==> config.mk <==
export PLATFORM = ihp-sg13g2
export DESIGN_NAME = seq_divider
export DESIGN_NICKNAME = d
export VERILOG_FILES = /design/src/rtl/seq_divider.sv
export SDC_FILE = /design/constraint.sdc
export NUM_CORES = 1
export LEC_CHECK = 0
export CAP_MARGIN = 20
export CORE_MARGIN = 22
export CORE_UTILIZATION = 45
export CTS_CLUSTER_SIZE = 5
export DETAILED_ROUTE_END_ITERATION = 10
export DONT_BUFFER_PORTS = 1
export PLACE_DENSITY_LB_ADDON = 0.15
export SYNTH_ARGS = -nofsm -noshare
export SYNTH_HDL_FRONTEND = slang
export SYNTH_SLANG_ARGS = --single-unit
==> constraint.sdc <==
create_clock -name clk -period 6.34 [get_ports clk]
set_input_delay 0 -clock clk [delete_from_list [all_inputs] [get_ports clk]]
set_output_delay 0 -clock clk [all_outputs]
set_load 0.005 [all_outputs]
==> src/rtl/seq_divider.sv <==
// seq_divider: radix-2 restoring unsigned divider, one quotient bit per clock.
module seq_divider #(
  parameter int WIDTH = 32
) (
  input  logic             clk,
  input  logic             rst,
  input  logic             start,
  input  logic [WIDTH-1:0] dividend,
  input  logic [WIDTH-1:0] divisor,
  output logic             busy,
  output logic             done,
  output logic [WIDTH-1:0] quotient,
  output logic [WIDTH-1:0] remainder,
  output logic             div_by_zero
);
  localparam int CW = $clog2(WIDTH + 1);
  typedef enum logic [1:0] {IDLE, RUN, DONE} state_t;
  state_t state, state_n;
  logic [WIDTH-1:0] p, a, d, pn;
  logic [WIDTH:0] pp;
  logic [CW-1:0] cnt;
  logic ge, accept, last;
  assign busy = state == RUN;
  assign done = state == DONE;
  always_comb begin
    pp = {p, a[WIDTH-1]};
    ge = pp >= {1'b0, d};
    // when no subtraction happens pp < d, so its top bit is already zero
    pn = ge ? WIDTH'(pp - {1'b0, d}) : pp[WIDTH-1:0];
    accept = start && state != RUN;
    last = cnt == CW'(WIDTH - 1);
    state_n = state;
    if (accept) state_n = divisor == '0 ? DONE : RUN;
    else if (state == DONE) state_n = IDLE;
    else if (state == RUN && last) state_n = DONE;
  end
  always_ff @(posedge clk) begin
    if (rst) begin
      state <= IDLE;
      p <= '0;
      a <= '0;
      d <= '0;
      cnt <= '0;
      quotient <= '0;
      remainder <= '0;
      div_by_zero <= 1'b0;
    end else begin
      state <= state_n;
      if (accept) begin
        p <= '0;
        a <= dividend;
        d <= divisor;
        cnt <= '0;
        if (divisor == '0) begin
          quotient <= '1;
          remainder <= dividend;
          div_by_zero <= 1'b1;
        end
      end else if (state == RUN) begin
        p <= pn;
        a <= {a[WIDTH-2:0], ge};
        cnt <= cnt + 1'b1;
        if (last) begin
          quotient <= {a[WIDTH-2:0], ge};
          remainder <= pn;
          div_by_zero <= 1'b0;
        end
      end
    end
  end
endmodule

==> summary.md, run 1 <==
| Metric | Value |
|---|---|
| Capture point of the worst reg-to-reg path | remainder[7]$_SDFFE_PP0P_ |
| Dominant synthesized flop cell | dfrbpq_1 |
| Count of different cell masters after synthesis | 33 |
| Top achievable clock speed | 0.332 GHz |
| Insertion delay to the later sink of the worst-skew pair | 370 ps |
| First DRT Iteration DRCs | 448 |
| Vias after detailed routing | 9600 |
| Min Hold Slack | between 60 and 70 ps |
| Static Leakage | 1290 nW |
| Clock H-tree levels | 5 |
| Failing checks | max-fanout violations |
| Slew Viols, Final | 0 |
| Pin count of the biggest net entering global routing | 90 |
| Final Critical Period | around 3000 ps |
| Antenna diode instance count | 0 |
| Critical path data arrival time | 3260 ps |
| Metal2 wire length | 22.8 mm |
| Worst endpoint required time | 6590 ps |
| Setup tns final | 0 ps |
| Remaining Overflow, GRT | 0 |
| Total power density per cell area | approximately 130 nW/µm² |
| Number of nets with antenna violations after detailed routing | 0 |
| Area growth from synthesis to layout | 22.7% |
| Actual transition at the worst max-transition pin | 534 ps |
| Most frequent cells in the layout | dfrbpq_1 (169), tiehi (169), nor2_1 (161) |
| Number of clock buffers inserted by TritonCTS | approximately 50 |
| Worst reg2reg path startpoint | d[0]$_SDFFE_PP0P_ |
| Slew HR | 0.787 |
| Total Wirelength | 44.5 mm |
| Number of sinks on the clock net | 169 |
| Area of all placed cells without fillers | 23200 µm² |
| Part of the Yosys area used for sequential elements | 0.437 |
| Layout cell share with drive strength beyond 1 | 0.0320 |
| Count of instances resized after the clock tree is built | 0 |
| Number of warnings issued by yosys | 1 |
| Unrepaired setup endpoints after global routing | no |
| Num rows | 54 |
| Worst min-delay path startpoint | rst |
| Number of cells on the worst reg-to-reg path | 13 |
| Average via count per standard cell | roughly 6 |
| CP max FO | 8 |
| Horizontal die dimension | ~250 µm |
| TritonCTS clock tree | built |
| PortBufs | 0 |
| First-pass GRT wire length | 67.3 mm |
| Final GP Congestion | ~0.52 |
| Category of the worst setup path capture point | register |
| Effective utilization at floorplan | 0.452 |
| Number of synthesized register bits | between 150 and 200 |
| Number of endpoints failing setup at the final stage | 0 |
| Net count, final | around 1700 |
| Core area | roughly 42000 µm² |
| Max Cap Viol | 0 |
| Metal4 layer wire length in the routed design | 806 µm |
| Destination of the worst hold path | remainder[30]$_SDFFE_PP0P_ |
| Master cell of the clock root buffer | buf_8 |
| Tap Count | 0 |
| Clock Tree Buf Depth | 3 |
| Die area | 62000 µm² |
| Detail-routed net length per standard cell | 27.4 µm |
| First-pass DRT Iterations | 5 |
| Hold Violations, Final | 0 |
| DRC | 0 |
| Kind of critical path | reg -> reg |
| Depth of the worst hold-timing path | 2 |
| Routed length on Metal3 | 20.9 mm |
| Type of the worst min-delay path | in -> reg |
| Slack of the worst reg-to-reg path | 3330 ps |
| Clock-pin transition on the worst setup and hold timing paths | 30 ps |
| Instance count of the mapped netlist | 1317 |
| Highest ir drop seen on vdd | 0.00224 V |
| Mean Syn Cell Area | 14.4 µm² |
| Post-DP HPWL | 32.7 mm |
| Cell area after technology mapping | 18900 µm² |
| Initial antenna violation count | 0 |
| Worst-case clock skew | between 15 and 20 ps |
| Via count of the first global-routing pass | 9837 |
| Boundary pin count | approximately 130 |
| Crit start category | register |
| Height of the die | 249 µm |
| Status | complete, but fails checks |
| Number of max-fanout violations in the final report | 1 |
| Combined global-route utilization of all metal layers | 0.0934 |
| Final period utilization | 0.475 |
| Cell area after placement | 19700 µm² |
==> cell families (layout without fill, tap and decap cells) <==
family / after synthesis / count (layout) / share of synthesized area
flip-flops: 169 / 169 / 0.437
buffers and inverters: 162 / 300 / 0.0630
AO/OA/AOI/OAI: 250 / 250 / 0.128
multiplexers: 35 / 35 / 0.0336
other: 1 / 169 / 0.000383
AND/OR/NAND/NOR: 635 / 635 / 0.288
XOR/XNOR: 65 / 65 / 0.0498
==> layer usage <==
layer   track usage  part of all wire  vias up
Metal3        0.156              0.47      154
Metal5            0                 0        -
Metal4            0             0.018        0
Metal1            -                 -     5058
Metal2        0.224              0.51     4388
==> state kept, by name, summed over array words and instances, names as in the netlist <==
signal and count:
div_by_zero 1, cnt 6, d 32, a 32
state 2, remainder 32, p 32, quotient 32
==> stage by stage <==
step           instances  utilization  power, mW  setup slack, ps
6_report            1623        0.555       3.12             3330
5_1_grt             1623        0.555       3.23             3100
4_1_cts             1604        0.552       3.12             3440
3_5_place_dp        1434        0.471       1.95             3610
3_3_place_gp        1434        0.471       1.95             3670
2_1_floorplan       1485            -       1.88             4220
==> cell type report <==
class	instances	area [µm²]
timing repair buffer	209	2530
tie	169	1230
clock inverter	9	49.0
fill	2362	18600
inverter	33	180
sequential	169	8280
multi-input combinational	985	9450
clock buffer	49	1500
==> report_power, final <==
part | switching, mW | total, mW | internal [mW]
clock | 0.361 | 1.11 | 0.752
combinational | 0.269 | 0.469 | 0.200
sequential | 0.0351 | 1.53 | 1.50
==> cells in the mapped netlist, drive strengths merged (6+ instances only) <==
cell type | count | area share
a21o | 13 | 0.0087
a21oi | 137 | 0.066
a221oi | 20 | 0.015
and2 | 11 | 0.0053
and3 | 8 | 0.0054
buf | 129 | 0.053
dfrbpq | 169 | 0.44
inv | 33 | 0.0095
mux2 | 35 | 0.034
nand2 | 147 | 0.056
nand2b | 44 | 0.021
nand3 | 37 | 0.018
nand3b | 6 | 0.0040
nand4 | 17 | 0.0098
nor2 | 161 | 0.062
nor2b | 33 | 0.016
nor3 | 106 | 0.051
nor4 | 42 | 0.024
o21ai | 79 | 0.038
or2 | 8 | 0.0038
or3 | 7 | 0.0047
xnor2 | 47 | 0.036
xor2 | 18 | 0.014
==> what timing repair did <==
item,CTS,global route
setup buffers,0,0
hold endpoints to repair,132,0
hold buffers,112,0
==> critical path, cell delays in order (launching register included) <==
cell	delay (ps)
dfrbpq_1	190
nor2b_2	170
a221oi_1	150
o21ai_1	310
a21o_1	230
a221oi_1	140
or3_1	210
a221oi_1	360
buf_1	250
nor4_1	100
xnor2_1	150
nor2_1	90
nor4_1	140
dlygate4sd3_1	420
==> worst max-delay path by stage <==
stage | startpoint | endpoint | slack [ps]
after global placement | d[0]$_SDFFE_PP0P_ | p[21]$_SDFFE_PP0P_ | 3670
final | d[0]$_SDFFE_PP0P_ | remainder[7]$_SDFFE_PP0P_ | 3330
after global routing | d[0]$_SDFFE_PP0P_ | remainder[7]$_SDFFE_PP0P_ | 3100
after detailed placement | d[0]$_SDFFE_PP0P_ | p[21]$_SDFFE_PP0P_ | 3610
after CTS | d[1]$_SDFFE_PP0P_ | remainder[31]$_SDFFE_PP0P_ | 3440
after floorplan | d[1]$_SDFFE_PP0P_ | p[26]$_SDFFE_PP0P_ | 4220
(Power assumes the default switching activity.)
==> run 2: changes to the inputs <==
- clock period: 6.34 -> 2.5 ns (I/O delays scaled with it)
==> summary.md, run 2 (synthesis gave the netlist of run 1 again) <==
| Metric | Value |
|---|---|
| Final Critical Period | 2340 ps (-675 ps) |
| Boundary pin count | 134 (unchanged) |
| Pin count of the biggest net entering global routing | 104 (+16%) |
| Setup tns final | 0 ps (unchanged) |
| Area growth from synthesis to layout | 23.3% |
| Top achievable clock speed | 0.428 GHz (+29%) |
| PortBufs | 0 (unchanged) |
| Most frequent cells in the layout | dfrbpq_1 (169), tiehi (169), nor2_1 (160) |
| Footprint of the flip-flops and latches | 8280 µm² (unchanged) |
| Combined global-route utilization of all metal layers | 0.0944 (+0.00103) |
| Insertion delay to the later sink of the worst-skew pair | 380 ps (about the same) |
| Final GP Congestion | 0.521 (+1.1%) |
| CP max FO | 6 (-2) |
| Total Wirelength | 45.1 mm (+1.3%) |
| Antenna diode instance count | 0 (unchanged) |
| CP max stage delay | 280 ps (-140 ps) |
| Tap Count | 0 (unchanged) |
| Highest ir drop seen on vdd | 0.00521 V (+130%) |
| First DRT Iteration DRCs | 467 (+4.2%) |
| Category of the worst setup path capture point | register |
| Final period utilization | 0.935 (+0.460) |
| Status | complete, but fails checks |
| Critical path data arrival time | 2560 ps (-700 ps) |
| Static Leakage | 1280 nW (-0.52%) |
| Number of nets with antenna violations after detailed routing | 0 (unchanged) |
| Average via count per standard cell | 5.93 (+0.18%) |
| Family with the most delay on the worst path | simple AND/OR/NAND/NOR gates |
| Total power density per cell area | 342 nW/µm² (+150%) |
| Layout cell share with drive strength beyond 1 | 0.0407 (+0.00862) |
| Worst-case clock skew | 16.5 ps (+0.463 ps) |
| TritonCTS clock tree | built |
| Buffers and inverters on the worst path | 2 (unchanged) |
| Number of sinks on the clock net | 169 (unchanged) |
| Total power | 7.99 mW (+160%) |
| Worst endpoint required time | 2720 ps (-3870 ps) |
| Crit start category | register |
| Die area | 62000 µm² (unchanged) |
| Remaining Overflow, GRT | 0 (unchanged) |
| Vias after detailed routing | 9765 (+1.7%) |
| Slew Viols, Final | 0 (unchanged) |
| Area of all placed cells without fillers | 23300 µm² (+0.52%) |
| Cell-by-cell listing of the critical path | nand2b_2, a221oi_1, o21ai_1, buf_1, a221oi_1, buf_1, nor4_1, nor4_1, xnor2_1, nor4_1, xor2_1, nor2_1, nor4_1 |
| Slew HR | 0.769 (-0.0176) |
| Type of the worst min-delay path | in -> reg |
| Actual transition at the worst max-transition pin | 578 ps (+44.2 ps) |
| Horizontal die dimension | 249 µm (unchanged) |
| Area of the multi-input gates | 9510 µm² (+0.60%) |
| Number of endpoints failing setup at the final stage | 0 (unchanged) |
| Detail-routed net length per standard cell | 27.3 µm (-0.28%) |
| Master cell of the clock root buffer | buf_8 |
| Cell area after placement | 19800 µm² (+0.70%) |
| First-pass GRT wire length | 67.6 mm (+0.45%) |
| DRC | 0 (unchanged) |
| Initial antenna violation count | 0 (unchanged) |
| Via count of the first global-routing pass | 9966 (+1.3%) |
| Post-DP HPWL | 33.3 mm (+1.7%) |
| Number of max-fanout violations in the final report | 1 (unchanged) |
| Most common cell type on the critical path | nor4_1 |
| Clock-pin transition on the worst setup and hold timing paths | 30 ps (about the same) |
| Effective utilization at floorplan | 0.452 (unchanged) |
| Max Cap Viol | 0 (unchanged) |
| First-pass DRT Iterations | 4 (-1) |
| Net count, final | 1708 (+1.5%) |
| Core area | 41800 µm² (unchanged) |
| Library cell contributing the largest single delay on the critical path | nor4_1 |
| Clock Tree Buf Depth | 3 (unchanged) |
| Number of clock buffers inserted by TritonCTS | 49 (unchanged) |
| Height of the die | 249 µm (unchanged) |
| Num rows | 54 (unchanged) |
| Hold Violations, Final | 0 (unchanged) |
| FILL cells | 2363 (+0.042%) |
| Failing checks | max-fanout violations |
| Clock H-tree levels | 5 (unchanged) |
| Kind of critical path | reg -> reg |
==> run 2: power by group <==
part | switching, mW | internal [mW]
clock network | 0.942 | 1.91
registers | 0.0853 | 3.80
logic | 0.704 | 0.549
total | 1.73 | 6.26
==> run 2: timing repair <==
action	4_1_cts	5_1_grt
resized for setup	0	11
hold buffers	98	0
setup buffers	0	17
endpoints found under the setup margin	0	48
hold endpoints to repair	131	0
==> run 2: layout make-up <==
class | instances | share of cell area
clock buffers | 49 | 0.0644
repair buffers | 234 | 0.111
flip-flops and latches | 169 | 0.355
tie cells | 169 | 0.0525
multi-input cells | 985 | 0.407
clock inverters | 9 | 0.00210
inverters | 33 | 0.00770
==> run 2: metrics by stage <==
step | setup WS (ps) | util | cells | hold slack [ps]
finish | 163 | 0.558 | 1648 | 53.0
global placement | 131 | 0.474 | 1452 | 110
detailed placement | 91.2 | 0.474 | 1452 | 113
CTS | 7.70 | 0.550 | 1608 | 54.3
floorplan | 381 | - | 1485 | 106
global route | -2.10 | 0.558 | 1648 | 76.2
==> run 2: final timing paths <==
check,start,endpoint,slack [ps],cells past startpoint
max reg2reg,d[1]$_SDFFE_PP0P_,remainder[14]$_SDFFE_PP0P_,160,13
min reg2reg,d[0]$_SDFFE_PP0P_,d[0]$_SDFFE_PP0P_,310,2
max,d[1]$_SDFFE_PP0P_,remainder[14]$_SDFFE_PP0P_,160,13
min,rst,d[2]$_SDFFE_PP0P_,50,2
==> run 2: routing by layer <==
| metal | GRT usage | wire [µm] | vias up |
|---|---|---|---|
| Metal5 | 0 | 69 | - |
| Metal1 | - | - | 5105 |
| Metal4 | 0 | 619 | 7 |
| Metal3 | 0.160 | 21400 | 135 |
| Metal2 | 0.225 | 23000 | 4518 |
==> run 3: changes to the inputs <==
- BUFFER_PORTS_ARGS: not set -> -buffer_cell sg13g2_buf_2
- DONT_BUFFER_PORTS: 1 -> not set
==> summary.md, run 3 (synthesis gave the netlist of run 1 again) <==
| Metric | Value |
|---|---|
| Status | complete, but fails checks |
| Failing checks | max-fanout violations |
| Combined global-route utilization of all metal layers | 0.0942 (-0.000171) |
| Type of the worst min-delay path | in -> reg |
| Min Hold Slack | 183 ps (+130 ps) |
| Timing startpoint of the critical path | p[11]$_SDFFE_PP0P_ |
| Remaining Overflow, GRT | 0 (unchanged) |
| Number of endpoints failing setup at the final stage | 0 (unchanged) |
| CP max FO | 8 (+2) |
| Final GP Congestion | 0.522 (+0.12%) |
| Layout cell share with drive strength beyond 1 | 0.114 (+0.0738) |
| Clock H-tree levels | 5 (unchanged) |
| Number of sinks on the clock net | 169 (unchanged) |
| Slew Viols, Final | 0 (unchanged) |
| Area growth from synthesis to layout | 27.3% |
| Clock-pin transition on the worst setup and hold timing paths | 30 ps (about the same) |
| First-pass GRT wire length | 68.4 mm (+1.2%) |
| Actual transition at the worst max-transition pin | 551 ps (-27.2 ps) |
| Effective utilization at floorplan | 0.452 (unchanged) |
| DRC | 0 (unchanged) |
| Hold Violations, Final | 0 (unchanged) |
| Vias after detailed routing | 10100 (+3.4%) |
| First DRT Iteration DRCs | 456 (-2.4%) |
| Net count, final | 1816 (+6.3%) |
| Kind of critical path | reg -> reg |
| Post-DP HPWL | 34.8 mm (+4.7%) |
| Critical path data arrival time | 2590 ps (+30 ps) |
| Capture point of the worst reg-to-reg path | p[21]$_SDFFE_PP0P_ |
| Slew HR | 0.780 (+0.0108) |
| Layout Cells excl Fill | 1756 (+6.6%) |
| Average via count per standard cell | 5.75 (-3.0%) |
| Number of clock buffers inserted by TritonCTS | 49 (unchanged) |
| Final Critical Period | 2360 ps (+19.1 ps) |
| Die area | 62000 µm² (unchanged) |
| Total Wirelength | 44.1 mm (-2.1%) |
| First-pass DRT Iterations | 4 (unchanged) |
| Unrepaired setup endpoints after global routing | no |
| Crit start category | register |
| Detail-routed net length per standard cell | 25.1 µm (-8.1%) |
| Tap Count | 0 (unchanged) |
| Core area | 41800 µm² (unchanged) |
| Boundary pin count | 134 (unchanged) |
| Setup tns final | 0 ps (unchanged) |
| Insertion delay to the later sink of the worst-skew pair | 380 ps (about the same) |
| Static Leakage | 1240 nW (-2.7%) |
| Via count of the first global-routing pass | 10400 (+4.5%) |
| Total power density per cell area | 331 nW/µm² (-3.4%) |
| Library cell contributing the largest single delay on the critical path | dfrbpq_1 |
| Max Cap Viol | 0 (unchanged) |
| Category of the worst setup path capture point | register |
| Number of instances in the placed design | 1616 (+11%) |
| Most frequent cells in the layout | dfrbpq_1 (169), tiehi (169), nor2_1 (160) |
| TritonCTS clock tree | built |
| Capturing element of the worst setup path | p[21]$_SDFFE_PP0P_ |
| Cell-by-cell listing of the critical path | xor2_1, a21oi_1, nand3b_1, nand4_1, and3_2, or3_1, a221oi_1, buf_1, or3_1, buf_2, nor2_1, xnor2_1, a21oi_1 |
| Antenna diode instance count | 0 (unchanged) |
| Slack of the worst reg-to-reg path | 140 ps (-20 ps) |
| Clock Tree Buf Depth | 3 (unchanged) |
| Pin count of the biggest net entering global routing | 17 (-84%) |
| CP max stage delay | 280 ps (about the same) |
| Worst endpoint required time | 2730 ps (about the same) |
| Highest ir drop seen on vdd | 0.00571 V (+9.6%) |
| Horizontal die dimension | 249 µm (unchanged) |
| Num rows | 54 (unchanged) |
| PortBufs | 133 (+133) |
| Worst-case clock skew | 17.6 ps (+1.15 ps) |
| Top achievable clock speed | 0.424 GHz (-0.81%) |
| Initial antenna violation count | 0 (unchanged) |
| Worst reg2reg path startpoint | p[11]$_SDFFE_PP0P_ |
| Number of cells on the worst reg-to-reg path | 13 (unchanged) |
| Number of max-fanout violations in the final report | 1 (unchanged) |
| Final period utilization | 0.942 (+0.00763) |
| Height of the die | 249 µm (unchanged) |
| Master cell of the clock root buffer | buf_8 |
| Number of nets with antenna violations after detailed routing | 0 (unchanged) |
-- run 3: changes by cell type in the layout (fill, tap and decap cells not counted) --
cell           before  now
dlygate4sd3_1      98   68
buf_4               0    2
buf_2               6  141
nor3_2              2    1
or3_1               6    7
buf_1             130  131
nor4_1             39   40
or3_2               1    0
nor3_1            104  105
nor4_2              3    2
-- run 3: what timing repair did --
action | 4_1_cts | 5_1_grt
resized for setup | 0 | 7
endpoints found under the hold margin | 98 | 0
setup buffers | 0 | 14
endpoints found under the setup margin | 0 | 46
hold buffers | 68 | 0
-- run 3: per-layer routing --
layer   track usage  wire length (µm)  vias up  share of wire
Metal5            0                 0        -              0
Metal4      0.00106              1260        0          0.029
Metal3        0.158             20600      217           0.47
Metal2        0.225             22300     4549           0.50
Metal1            -                 -     5327              -
-- run 3: layout make-up --
cell class | instances | area [µm²]
tie cells | 169 | 1230
inverters | 33 | 180
repair buffers | 342 | 3370
clock buffers | 49 | 1500
fillers | 2296 | 17700
clock inverters | 9 | 49.0
multi-input cells | 985 | 9490
flip-flops and latches | 169 | 8280
-- run 3: worst min path at each step --
stage	from	to	slack (ps)	depth (start not counted)
3_5_place_dp	divisor[30]	d[30]$_SDFFE_PP0P_	180	3
5_1_grt	divisor[30]	d[30]$_SDFFE_PP0P_	160	4
6_report	divisor[30]	d[30]$_SDFFE_PP0P_	180	4
2_1_floorplan	divisor[0]	d[0]$_SDFFE_PP0P_	110	2
3_3_place_gp	divisor[8]	d[8]$_SDFFE_PP0P_	180	3
4_1_cts	divisor[8]	d[8]$_SDFFE_PP0P_	150	4
-- run 3: power by group --
part,switching (mW),internal (mW)
clock,0.907,1.91
combinational,0.714,0.550
sequential,0.0829,3.80
total,1.70,6.26
-- run 3: through the flow --
step           setup slack (ps)  power, mW   util  instance area (µm²)
2_1_floorplan               381       4.76      -                20100
3_3_place_gp               59.7       5.04  0.509                21300
3_5_place_dp               34.3       5.06  0.509                21300
4_1_cts                    24.4       7.95  0.572                23900
5_1_grt                    2.48       8.27  0.576                24100
6_report                    144       7.96  0.576                24100
-- run 3: critical path: cells and delay by family (launching register included) --
family                    cells  cell delay [ps]
AOI/OAI and AO/OA             3              380
xor gates and xnor gates      2              320
and+or+nand+nor               6              910
DFF                           1              280
buffers and inverters         2              330
